File: src/rtl/rgmii_receive_controller.sv
// RGMII 1000M receive sequencer: strips preamble/SFD, emits the payload as a
// valid/last/error byte stream, decodes in-band link status and counts frames.
module rgmii_receive_controller #(
  parameter int MAX_PREAMBLE_BYTES = 7,
  parameter int MAX_FRAME_BYTES    = 1522,
  parameter int COUNTER_WIDTH      = 32
) (
  input  logic                     clock,
  input  logic                     reset_n,
  input  logic [7:0]               ddr_data,
  input  logic [1:0]               ddr_control,
  output logic [7:0]               data_out,
  output logic                     data_valid,
  output logic                     data_last,
  output logic                     data_error,
  output logic                     link_up,
  output logic [1:0]               link_speed,
  output logic                     full_duplex,
  output logic [COUNTER_WIDTH-1:0] good_frame_count,
  output logic [COUNTER_WIDTH-1:0] error_frame_count
);
  localparam int PW = $clog2(MAX_PREAMBLE_BYTES + 2);
  localparam int BW = $clog2(MAX_FRAME_BYTES + 2);
  localparam logic [PW-1:0] MAX_PRE  = PW'(MAX_PREAMBLE_BYTES);
  localparam logic [BW-1:0] MAX_LEN  = BW'(MAX_FRAME_BYTES);
  localparam logic [7:0]    PRE_BYTE = 8'h55;
  localparam logic [7:0]    SFD_BYTE = 8'hD5;

  typedef enum logic [1:0] {IDLE, PREAMBLE, PAYLOAD, DROP} state_e;

  logic [7:0] rx_byte;
  logic       rx_dv, rx_er;
  assign rx_byte = {ddr_data[3:0], ddr_data[7:4]};
  assign rx_dv   = ddr_control[1];
  assign rx_er   = ddr_control[1] ^ ddr_control[0];

  state_e                   state_q, state_d;
  logic [PW-1:0]            pre_cnt_q, pre_cnt_d;
  logic [BW-1:0]            byte_cnt_q, byte_cnt_d;
  logic [7:0]               hold_q, hold_d;
  logic                     hold_vld_q, hold_vld_d;
  logic                     sticky_q, sticky_d;
  logic                     trunc_q, trunc_d;
  logic [7:0]               data_out_q, data_out_d;
  logic                     data_valid_q, data_valid_d;
  logic                     data_last_q, data_last_d;
  logic                     data_error_q, data_error_d;
  logic                     link_up_q, link_up_d;
  logic [1:0]               link_speed_q, link_speed_d;
  logic                     full_duplex_q, full_duplex_d;
  logic [COUNTER_WIDTH-1:0] good_q, good_d;
  logic [COUNTER_WIDTH-1:0] bad_q, bad_d;
  logic                     good_inc, bad_inc;

  always_comb begin
    state_d       = state_q;
    pre_cnt_d     = pre_cnt_q;
    byte_cnt_d    = byte_cnt_q;
    hold_d        = hold_q;
    hold_vld_d    = hold_vld_q;
    sticky_d      = sticky_q;
    trunc_d       = trunc_q;
    data_out_d    = data_out_q;
    data_valid_d  = 1'b0;
    data_last_d   = 1'b0;
    data_error_d  = 1'b0;
    link_up_d     = link_up_q;
    link_speed_d  = link_speed_q;
    full_duplex_d = full_duplex_q;
    good_inc      = 1'b0;
    bad_inc       = 1'b0;
    unique case (state_q)
      IDLE: begin
        byte_cnt_d = '0;
        hold_vld_d = 1'b0;
        sticky_d   = 1'b0;
        trunc_d    = 1'b0;
        if (!rx_dv) begin
          // rx_er with rx_dv low is carrier extension / false carrier, not status
          if (!rx_er) begin
            link_up_d     = rx_byte[0];
            link_speed_d  = rx_byte[2:1];
            full_duplex_d = rx_byte[3];
          end
        end else if (rx_byte == PRE_BYTE) begin
          state_d   = PREAMBLE;
          pre_cnt_d = PW'(1);
        end else if (rx_byte == SFD_BYTE) begin
          state_d = PAYLOAD;
        end else begin
          state_d = DROP;
        end
      end
      PREAMBLE: begin
        if (!rx_dv) begin
          state_d = IDLE;
          bad_inc = 1'b1;
        end else if (rx_byte == PRE_BYTE) begin
          if (pre_cnt_q >= MAX_PRE) state_d = DROP;
          else                      pre_cnt_d = pre_cnt_q + PW'(1);
        end else if (rx_byte == SFD_BYTE) begin
          state_d = PAYLOAD;
        end else begin
          state_d = DROP;
        end
      end
      PAYLOAD: begin
        if (rx_dv && byte_cnt_q == MAX_LEN) begin
          data_out_d   = hold_q;
          data_valid_d = 1'b1;
          data_last_d  = 1'b1;
          data_error_d = 1'b1;
          bad_inc      = 1'b1;
          trunc_d      = 1'b1;
          hold_vld_d   = 1'b0;
          state_d      = DROP;
        end else if (rx_dv) begin
          // one-byte hold lets the final byte be tagged last when rx_dv drops
          if (hold_vld_q) begin
            data_out_d   = hold_q;
            data_valid_d = 1'b1;
          end
          hold_d     = rx_byte;
          hold_vld_d = 1'b1;
          byte_cnt_d = byte_cnt_q + BW'(1);
          if (rx_er) sticky_d = 1'b1;
        end else begin
          state_d = IDLE;
          if (hold_vld_q) begin
            data_out_d   = hold_q;
            data_valid_d = 1'b1;
            data_last_d  = 1'b1;
            data_error_d = sticky_q;
            good_inc     = !sticky_q;
            bad_inc      = sticky_q;
          end else begin
            bad_inc = 1'b1;
          end
        end
      end
      DROP: begin
        if (!rx_dv) begin
          state_d = IDLE;
          bad_inc = !trunc_q;
        end
      end
      default: state_d = IDLE;
    endcase
    good_d = good_q + COUNTER_WIDTH'(good_inc);
    bad_d  = bad_q + COUNTER_WIDTH'(bad_inc);
  end

  always_ff @(posedge clock or negedge reset_n) begin
    if (!reset_n) begin
      state_q       <= IDLE;
      pre_cnt_q     <= '0;
      byte_cnt_q    <= '0;
      hold_q        <= '0;
      hold_vld_q    <= 1'b0;
      sticky_q      <= 1'b0;
      trunc_q       <= 1'b0;
      data_out_q    <= '0;
      data_valid_q  <= 1'b0;
      data_last_q   <= 1'b0;
      data_error_q  <= 1'b0;
      link_up_q     <= 1'b0;
      link_speed_q  <= '0;
      full_duplex_q <= 1'b0;
      good_q        <= '0;
      bad_q         <= '0;
    end else begin
      state_q       <= state_d;
      pre_cnt_q     <= pre_cnt_d;
      byte_cnt_q    <= byte_cnt_d;
      hold_q        <= hold_d;
      hold_vld_q    <= hold_vld_d;
      sticky_q      <= sticky_d;
      trunc_q       <= trunc_d;
      data_out_q    <= data_out_d;
      data_valid_q  <= data_valid_d;
      data_last_q   <= data_last_d;
      data_error_q  <= data_error_d;
      link_up_q     <= link_up_d;
      link_speed_q  <= link_speed_d;
      full_duplex_q <= full_duplex_d;
      good_q        <= good_d;
      bad_q         <= bad_d;
    end
  end

  assign data_out          = data_out_q;
  assign data_valid        = data_valid_q;
  assign data_last         = data_last_q;
  assign data_error        = data_error_q;
  assign link_up           = link_up_q;
  assign link_speed        = link_speed_q;
  assign full_duplex       = full_duplex_q;
  assign good_frame_count  = good_q;
  assign error_frame_count = bad_q;
endmodule

File: config.mk
export PLATFORM = asap7
export DESIGN_NAME = rgmii_receive_controller
export DESIGN_NICKNAME = d
export VERILOG_FILES = /design/src/rtl/rgmii_receive_controller.sv
export SDC_FILE = /design/constraint.sdc
export NUM_CORES = 1
export LEC_CHECK = 0
export BUFFER_PORTS_ARGS = -buffer_cell BUFx2_ASAP7_75t_R
export CORE_AREA = 1 1 13.6 13.8
export CORNER = BC
export CTS_BUF_LIST = BUFx4_ASAP7_75t_R
export DETAILED_ROUTE_END_ITERATION = 8
export DIE_AREA = 0 0 14.6 14.8
export PLACE_DENSITY = 0.72
export SLEW_MARGIN = 20
export SYNTH_ARGS = -nofsm -noshare
export SYNTH_HDL_FRONTEND = slang
export SYNTH_SLANG_ARGS = --single-unit
File: constraint.sdc
# times in ps, capacitances in fF
create_clock -name clock -period 340 [get_ports clock]
set_input_delay 51 -clock clock [delete_from_list [all_inputs] [get_ports clock]]
set_output_delay 51 -clock clock [all_outputs]
set_load 0.5 [all_outputs]
==> impl_metrics.toml, run 1 <==
[cts]
cts-root-buf = "BUFx4"
clock_latency_ps = 49
cts_resized = 0
htree_levels = 3
clkTransAtPathRegs_ps = 22
cts_buffers = 9
clock_path_buffers = 2
cts_hold_buf = 0
postCtsSetupRepairBufs = 0
cts_tree = "done"
clock-sinks = 107

[floorplanning]
die_w_microns = 14.60
die_height_microns = 14.80
die_area_sq_um = 216.1
initial_core_util_pct = 48.40
core_area_sq_um = 159.0
ios = 91
row_count = 47

[route]
routed_via_density = 6.408
firstDrtPassIters = 3
wl_m4_microns = 109
dr_total_vias = 5075
m2Wirelength_microns = 500
routed_wl_microns = 1366
initialDrtViolationCount = 96
avgRoutedWirePerCell_microns = 1.725
ant_nets = 0
route.detailed.drc = 0
dr_wl_m3_microns = 700

[cells_and_area]
final_net_count = 706
syn_to_final_growth_pct = 19.01
final_cells = 792
drive_above_1_share_pct = 29.94
n_antenna_cell = 0
design_area_sq_um = 91.56

[worst_setup_path]
critPathMaxFanout = 27
cp_slowest_cell = "DFFASRHQNx1"
cp.buffers_inverters = 1
crit_chain = "OR3x1 -> OR3x1 -> OA21x2 -> OR3x1 -> BUFx3 -> OR5x1 -> XNOR2x2"
critPathLaunchType = "flip-flop"
reg2reg_slack_ps = 62
critPathCaptureType = "flip-flop"
critPathArrivalTime_ps = 315
crit_required_ps = 377
critPathTopFamily = "simple AND/OR/NAND/NOR gates"
cp_common_cell = "OR3x1"
critPathMaxStageDelay_ps = 54
criticalPathCategory = "reg -> reg"

[place]
place_congestion = 0.5731
dp_hpwl_microns = 1029
place_area_sq_um = 90.25
io_buffers = 90
place_inst = 777

[power_and_ir_drop]
power_mw = 1.068
p_clk_share_pct = 21.0
peakVddDrop_mv = 3.067
p_per_area_nw_per_um2 = 11660
power.switching_mw = 0.3487
sequentialPowerShare_pct = 51.9
p_int_mw = 0.7191
leakagePower_nw = 44.67
switching_share_pct = 32.65
pwr-share-comb_pct = 27.1

[worst_hold_path]
holdCritPathClass = "in -> async"

[grt]
grt_pass1_wl_microns = 2222
grt_overflow = 0
grt_pass1_vias = 4737
grt_usage_pct = 7.902
grt_max_degree = 54

[sta]
max_freq_mhz = 3594
timing.final.crit_share_pct = 81.84
finalClockSkew_ps = 3.681
setup_viol = 0
drv_slew = 0
worstMarginPinSlew_ps = 103.2
final-hold-violation-count = 0
slew_headroom_pct = 67.74
timing.final.crit_period_ps = 278.3
setup-tns-final_ps = 0
rsz0062_at_grt = "no"

[logic_synthesis]
ys_seq_elements = 107
netlist_area_sq_um = 76.94
yosysTopAreaCell = "DFFASRHQNx1"
synth.avg_cell_area_sq_um = 0.1554
synth_top_cell_area_share_pct = 52.72
synth.distinct_cells = 27
syn_inst = 495
synth-seq-area-share_pct = 52.72
ys_top_cells_by_area = "DFFASRHQNx1, XNOR2x2, INVx1"
yosys_warnings = 1

[run]
maxCapViolCount = 0

[outcome]
status = "complete, no violations"
## logic make-up after synthesis
| family | synth area share [%] |
|---|---|
| other cells | 0.05685 |
| buf+inv | 7.163 |
| xor+xnor | 12.15 |
| flops | 52.72 |
| simple gates | 19.10 |
| compound gates | 8.812 |
## per-stage QoR
step	hold WS, ps	util, %	worst slack, ps
finish	8.220	57.59	61.74
global route	9.315	57.59	54.75
CTS	11.53	57.59	63.11
detailed placement	40.55	56.77	52.58
global placement	38.79	56.77	53.53
floorplan	34.10	-	59.59
## sequential cells by signal, indices dropped and copies added (netlist names), 2 cells and up
register           flops
good_frame_count      32
error_frame_count     32
pre_cnt_q              4
data_out               8
link_speed             2
state_q                2
hold_q                 8
byte_cnt_q            11
## Yosys cell counts (all sizes together)
master / count
AND2: 10
AND3: 7
AND4: 2
AO21: 10
AOI21: 8
AOI211: 2
BUF: 14
DFFASRHQN: 107
INV: 98
NAND2: 21
NOR2: 17
NOR3: 3
OA21: 23
OA22: 1
OAI21: 17
OAI22: 1
OR2: 8
OR3: 44
OR4: 25
OR5: 18
TIEHI: 1
XNOR2: 57
XOR2: 1
## routing by layer
metal  part of all wire, %  track usage (%)  up-vias
M7                       0                0        -
M6                       0                0        0
M5                     4.0            3.001        0
M4                     8.0            1.938       69
M3                      51            16.00      262
M2                      37            17.78     2855
M1                       -                -     1889
## cell usage in the layout (no fill, tap or decap), types with 18 or more instances in the layout
| master | count |
|---|---|
| DFFASRHQNx1 | 107 |
| TIEHIx1 | 107 |
| INVx1 | 97 |
| BUFx2 | 90 |
| XNOR2x2 | 54 |
| OR3x1 | 44 |
| OR4x1 | 25 |
| OA21x2 | 23 |
| NAND2x1 | 21 |
| OR5x1 | 18 |
## power by group through the flow
stage	Clock (mW)	Combinational, mW	Sequential (mW)
floorplan	0	0.201	0.555
global placement	0	0.288	0.563
detailed placement	0	0.292	0.566
CTS	0.228	0.293	0.554
global route	0.241	0.306	0.560
finish	0.224	0.290	0.554
## path summary, 6_finish.rpt
path,end,depth (start not counted),start
setup / recovery,error_frame_count[25]$_DFF_PN0_,7,byte_cnt_q[4]$_DFFE_PN0P_
hold / removal,good_frame_count[21]$_DFF_PN0_,1,reset_n
setup reg to reg,error_frame_count[25]$_DFF_PN0_,7,byte_cnt_q[4]$_DFFE_PN0P_
hold reg to reg,byte_cnt_q[10]$_DFFE_PN0P_,1,byte_cnt_q[10]$_DFFE_PN0P_
max in group asynchronous,byte_cnt_q[6]$_DFFE_PN0P_,2,reset_n
min in group clock,hold_q[5]$_DFFE_PN0P_,2,ddr_data[1]
## cell type report
cell class                      count  area [sq um]
Clock buffer                       10         1.021
Clock inverter                      5        0.2916
Fill cell                         808         67.42
Inverter                           98         4.301
Multi-Input combinational cell    275         30.82
Sequential cell                   107         40.56
Tap cell                           94         2.741
Tie cell                          107         4.680
Timing Repair Buffer               96         7.144
Note: power is estimated with default switching activity, not from simulation.
==> run 2, diff against run 1 <==
Settings changed: ABC_AREA from default to 1, CORE_AREA 1 1 13.6 13.8 to 1 1 14.4 14.6, DIE_AREA 0 0 14.6 14.8 to 0 0 15.4 15.6, PLACE_DENSITY 0.72 to 0.74.
Clock period 340 ps to 255 ps, I/O delays scaled along.
==> run 2 against run 1 <==
Net effect: area after synthesis up 14%; die area up 11%; total power up 32%; setup slack worse by 52 ps; first-iteration DRC count up 55%; fmax up 14%; critical path depth up 3; sequential cell count unchanged; routed wire length up 15%; register-to-register slack worse by 52 ps; via count up 13%; utilization up 0.42 points.
==> impl_metrics.toml, run 2 <==
[floorplanning]
row_count = 50
ios = 91
die_height_microns = 15.60
die_area_sq_um = 240.2
core_area_sq_um = 180.1
die_w_microns = 15.40
initial_core_util_pct = 48.58

[route]
routed_via_density = 6.179
ant_nets = 0
firstDrtPassIters = 6
initialDrtViolationCount = 149
route.detailed.drc = 0
dr_total_vias = 5728
avgRoutedWirePerCell_microns = 1.690
routed_wl_microns = 1567

[grt]
grt_max_degree = 66
grt_usage_pct = 8.172
grt_pass1_wl_microns = 2602
grt_overflow = 0
grt_pass1_vias = 5575

[worst_setup_path]
crit_required_ps = 292
r2r_end = "error_frame_count[16]$_DFF_PN0_"
crit_cells = 10
reg2reg_slack_ps = 10
timing.rr.start = "byte_cnt_q[7]$_DFFE_PN0P_"
cp_common_cell = "AOI21x1"
criticalPathCategory = "reg -> reg"
worst-r2r-cell-count = 10
crit_start = "byte_cnt_q[7]$_DFFE_PN0P_"
cp.buffers_inverters = 2
critPathMaxFanout = 5
crit_chain = "NOR2x1 -> NAND2x1 -> INVx1 -> NAND3x1 -> AOI21x1 -> AOI21x1 -> NOR3x2 -> BUFx6f -> AND3x1 -> XOR2x2"
critPathTopFamily = "simple AND/OR/NAND/NOR gates"
cp_slowest_cell = "DFFASRHQNx1"
critPathLaunchType = "flip-flop"
critPathArrivalTime_ps = 282
critPathMaxStageDelay_ps = 52
critPathCaptureType = "flip-flop"
endpoint = "error_frame_count[16]$_DFF_PN0_"

[cells_and_area]
mostFrequentLayoutCells = "INVx1, DFFASRHQNx1, TIEHIx1"
fin_util_pct = 58.02
final_net_count = 834
n_antenna_cell = 0
final_common_cell = "INVx1"
drive_above_1_share_pct = 28.66
syn_to_final_growth_pct = 19.42

[run]
maxCapViolCount = 0

[power_and_ir_drop]
power.switching_mw = 0.4974
sequentialPowerShare_pct = 47.5
p_per_area_nw_per_um2 = 13540
p_int_mw = 0.9166
p_clk_share_pct = 22.6
peakVddDrop_mv = 4.038
pwr-share-comb_pct = 29.9
switching_share_pct = 35.17
leakagePower_nw = 53.26

[place]
dp_hpwl_microns = 1231
pre_cts_slack_ps = 14.54
place_congestion = 0.5677
io_buffers = 90

[cts]
cts-root-buf = "BUFx4"
clkTransAtPathRegs_ps = 23
clock_path_buffers = 2
clock-sinks = 107
cts_tree = "done"
clock_latency_ps = 51
htree_levels = 3
cts_buffers = 9
cts_resized = 0

[logic_synthesis]
synth.distinct_cells = 38
ys_seq_elements = 107
synth-seq-area-share_pct = 46.37
yosysMostFrequentCell = "INVx1"
netlist_area_sq_um = 87.48
syn_inst = 599
ys_top_cells_by_area = "DFFASRHQNx1, XOR2x2, INVx1"
synth.avg_cell_area_sq_um = 0.1460
synth_top_cell_area_share_pct = 46.37
yosysTopAreaCell = "DFFASRHQNx1"
synth_common_cells = "INVx1, DFFASRHQNx1, NOR2x1, NAND2x1, XOR2x2"
synth-async-reset-ratio_pct = 100.0
yosys_warnings = 1
ys.flop_type = "DFFASRHQNx1"

[outcome]
status = "complete, no violations"

[sta]
drv_slew = 0
setup_viol = 0
timing.final.crit_share_pct = 96.10
setup_ws_ps = 9.952
worstMarginPinSlew_ps = 113.7
rsz0062_at_grt = "no"
slew_headroom_pct = 64.48
max_freq_mhz = 4081
setup-tns-final_ps = 0
final-hold-violation-count = 0
holdWs_ps = 8.290
finalClockSkew_ps = 4.689
timing.final.crit_period_ps = 245.0

[worst_hold_path]
whs_path_depth = 3
holdCritPathClass = "in -> reg"
-- run 2: cell count changes after synthesis, sizes merged, moves of 18 or more --
cell,delta
AND3,+34
INV,+29
NAND2,+27
NAND3,+24
NOR2,+43
OR3,-44
OR4,-20
OR5,-18
XNOR2,-57
XOR2,+50
-- run 2: cells by family (layout without fill, tap and decap cells) --
logic type | count (synthesis) | after routing | synth area share [%]
compound gates | 78 | 78 | 9.383
xor+xnor | 51 | 51 | 9.433
buf+inv | 135 | 257 | 7.433
flops | 107 | 107 | 46.37
other cells | 1 | 107 | 0.05000
simple gates | 227 | 227 | 27.33
-- run 2: area by class of cell --
class / instances / area (sq um)
timing repair buffer: 114 / 8.690
sequential: 107 / 40.56
multi-input combinational: 356 / 40.37
tap: 100 / 2.916
tie: 107 / 4.680
fill: 964 / 75.60
inverter: 127 / 5.759
clock inverter: 5 / 0.3645
clock buffer: 11 / 1.123
-- run 2: per-layer routing --
layer  part of all wire [%]  track usage, %  wire length (microns)
M2                       37           17.85                    582
M3                       52           17.54                    815
M4                      7.5           2.174                    118
M5                      3.2           2.205                     50
M6                        0               0                      0
M7                        0               0                      0
-- run 2: what timing repair did --
| action | 4_1_cts | 5_1_grt |
|---|---|---|
| endpoints found under the hold margin | 13 | 5 |
| hold buffers | 7 | 3 |
| setup endpoints to repair | 0 | 2 |
| setup buffers | 0 | 6 |
-- run 2: power groups by stage --
stage / clock network (mW) / registers [mW] / logic (mW)
after CTS: 0.328 / 0.672 / 0.421
after global placement: 0 / 0.686 / 0.413
final: 0.320 / 0.671 / 0.423
after detailed placement: 0 / 0.688 / 0.416
after floorplan: 0 / 0.676 / 0.302
after global routing: 0.346 / 0.677 / 0.445
-- run 2: metrics by stage --
| step | cells | total power [mW] | area, sq um |
|---|---|---|---|
| after CTS | 918 | 1.421 | 103.7 |
| final | 927 | 1.414 | 104.5 |
| after global placement | 895 | 1.098 | 101.7 |
| after detailed placement | 895 | 1.104 | 101.7 |
| after global routing | 927 | 1.469 | 104.5 |
| after floorplan | 705 | 0.9779 | 92.12 |
-- run 2: worst min path at each step --
stage	start	end	slack, ps
after floorplan	reset_n	byte_cnt_q[0]$_DFFE_PN0P_	21
after global placement	error_frame_count[15]$_DFF_PN0_	error_frame_count[15]$_DFF_PN0_	40
after detailed placement	error_frame_count[15]$_DFF_PN0_	error_frame_count[15]$_DFF_PN0_	41
after CTS	ddr_data[6]	link_speed[1]$_DFFE_PN0P_	0.04
after global routing	ddr_control[1]	state_q[1]$_DFFE_PN0P_	5
final	ddr_control[1]	state_q[1]$_DFFE_PN0P_	8
-- run 2: tightest hold or removal path, cell delays in order --
cell	delay, ps
BUFx2	17
INVx8	8
NOR2x1	8
==> run 3, diff against run 2 <==
Settings changed: CORE_AREA 1 1 14.4 14.6 to 1 1 13.9 14.1, DIE_AREA 0 0 15.4 15.6 to 0 0 14.9 15.1, PLACE_DENSITY 0.74 to 0.79.
==> run 3 against run 2 <==
Net effect: clock power is essentially flat; total power is essentially flat; via count grew 0.63%; register-to-register slack is essentially flat; sequential cell count is the same; sequential power grew 0.6%; fmax grew 0.11%; design area shrank 0.32%; routed wire length is the same; first-iteration DRC count shrank 32%; largest cell class unchanged; largest power group unchanged.
==> impl_metrics.toml, run 3 (same netlist as run 2, synthesis figures left out) <==
[outcome]
status = "complete, no violations"

[worst_setup_path]
critPathMaxFanout = 6
critPathArrivalTime_ps = 282
cp_slowest_cell = "DFFASRHQNx1"
crit_required_ps = 292
critPathCaptureType = "flip-flop"
criticalPathCategory = "reg -> reg"
crit_chain = "INVx1 -> NAND2x1 -> NOR2x1 -> NAND3x1 -> AOI21x1 -> AOI21x1 -> NOR3x2 -> AND2x2 -> NAND2x1 -> XOR2x2"
critPathMaxStageDelay_ps = 52
critPathLaunchType = "flip-flop"

[cts]
clock-sinks = 107
htree_levels = 3
clkTransAtPathRegs_ps = 21
cts_buffers = 9
cts-root-buf = "BUFx4"
clock_latency_ps = 51
clock_path_buffers = 2
cts_tree = "done"

[route]
route.detailed.drc = 0
initialDrtViolationCount = 101
wl_m4_microns = 114
firstDrtPassIters = 3
routed.top_layer = "M5"
ant_nets = 0
dr_total_vias = 5764
dr_wl_m3_microns = 821
m2Wirelength_microns = 577
routed_via_density = 6.272
avgRoutedWirePerCell_microns = 1.705
routed_wl_microns = 1567

[sta]
finalClockSkew_ps = 3.922
drv_slew = 0
timing.final.crit_share_pct = 95.99
rsz0062_at_grt = "no"
setup_viol = 0
worstMarginPinSlew_ps = 90.24
final-hold-violation-count = 0
timing.final.crit_period_ps = 244.8
max_freq_mhz = 4085
setup-tns-final_ps = 0
slew_headroom_pct = 71.80

[power_and_ir_drop]
p_per_area_nw_per_um2 = 13580
leakagePower_nw = 53.29
power_mw = 1.414
peakVddDrop_mv = 3.976

[cells_and_area]
drive_above_1_share_pct = 28.31
syn_to_final_growth_pct = 19.03
n_antenna_cell = 0
final_net_count = 830
final_common_cell = "INVx1"
mostFrequentLayoutCells = "INVx1, DFFASRHQNx1, TIEHIx1"

[place]
dp_hpwl_microns = 1243
place_congestion = 0.5716
io_buffers = 90

[grt]
grt_usage_pct = 8.728
grt_pass1_wl_microns = 2591
grt_overflow = 0
grt_pass1_vias = 5473
grt_max_degree = 45

[floorplanning]
row_count = 48
core_area_sq_um = 166.6
die_area_sq_um = 225.0
die_w_microns = 14.90
die_height_microns = 15.10
ios = 91
initial_core_util_pct = 52.52

[worst_hold_path]
holdCritPathClass = "in -> reg"

[run]
maxCapViolCount = 0
## run 3: cell types whose count changed in the layout (fill, tap and decap cells not counted), sizes merged
cell and delta:
BUF -4
## run 3: cell type report
type,count,area (sq um)
tie cells,107,4.680
flip-flops and latches,107,40.56
clock inverters,5,0.3791
multi-input cells,356,40.46
repair buffers,110,8.369
well taps,96,2.799
fillers,854,62.43
clock buffers,11,1.123
inverters,127,5.759
## run 3: repair_timing
| action | in CTS | in global routing |
|---|---|---|
| setup endpoints to repair | 0 | 4 |
| hold buffers | 4 | 4 |
| resized for setup | 0 | 1 |
| hold endpoints to repair | 16 | 8 |
| setup buffers | 0 | 5 |
## run 3: path summary, 6_finish.rpt
| kind | cells past startpoint | start | slack [ps] | to |
|---|---|---|---|---|
| worst max-delay path | 10 | byte_cnt_q[1]$_DFFE_PN0P_ | 10 | error_frame_count[28]$_DFF_PN0_ |
| worst min-delay path | 2 | ddr_data[3] | 4 | hold_q[7]$_DFFE_PN0P_ |
| worst max register to register | 10 | byte_cnt_q[1]$_DFFE_PN0P_ | 10 | error_frame_count[28]$_DFF_PN0_ |
| worst min register to register | 1 | error_frame_count[15]$_DFF_PN0_ | 40 | error_frame_count[15]$_DFF_PN0_ |
| max in group asynchronous | 3 | reset_n | 174 | data_out[3]$_DFFE_PN0P_ |
| min in group asynchronous | 2 | reset_n | 10 | error_frame_count[30]$_DFF_PN0_ |
## run 3: where the power goes
group | switching, mW | internal [mW] | total [mW]
logic | 0.213 | 0.203 | 0.416
registers | 0.0784 | 0.596 | 0.675
clock network | 0.210 | 0.114 | 0.323
## run 3: routing by layer
layer / track usage (%) / vias up
M2: 19.16 / 3198
M1: - / 2188
M6: 0 / 0
M3: 18.39 / 312
M7: 0 / -
M4: 2.096 / 66
M5: 2.902 / 0
## run 3: worst max-delay path: cells and delay by family, from the launching register on
family | cells | cell delay (ps)
AOI/OAI and AO/OA | 2 | 39
DFF | 1 | 52
and+or+nand+nor | 6 | 97
xor gates and xnor gates | 1 | 24
buffers and inverters | 1 | 18
## run 3: metrics by stage
stage,hold WS [ps],instances,utilization [%],setup slack [ps],cell area [sq um]
after floorplan,21.35,705,-,23.10,92.12
after global placement,39.41,890,60.92,17.37,101.5
after detailed placement,40.29,890,60.92,11.41,101.5
after CTS,0.1745,910,61.99,7.553,103.3
after global routing,0.5577,919,62.52,1.210,104.1
final,3.731,919,62.52,10.22,104.1
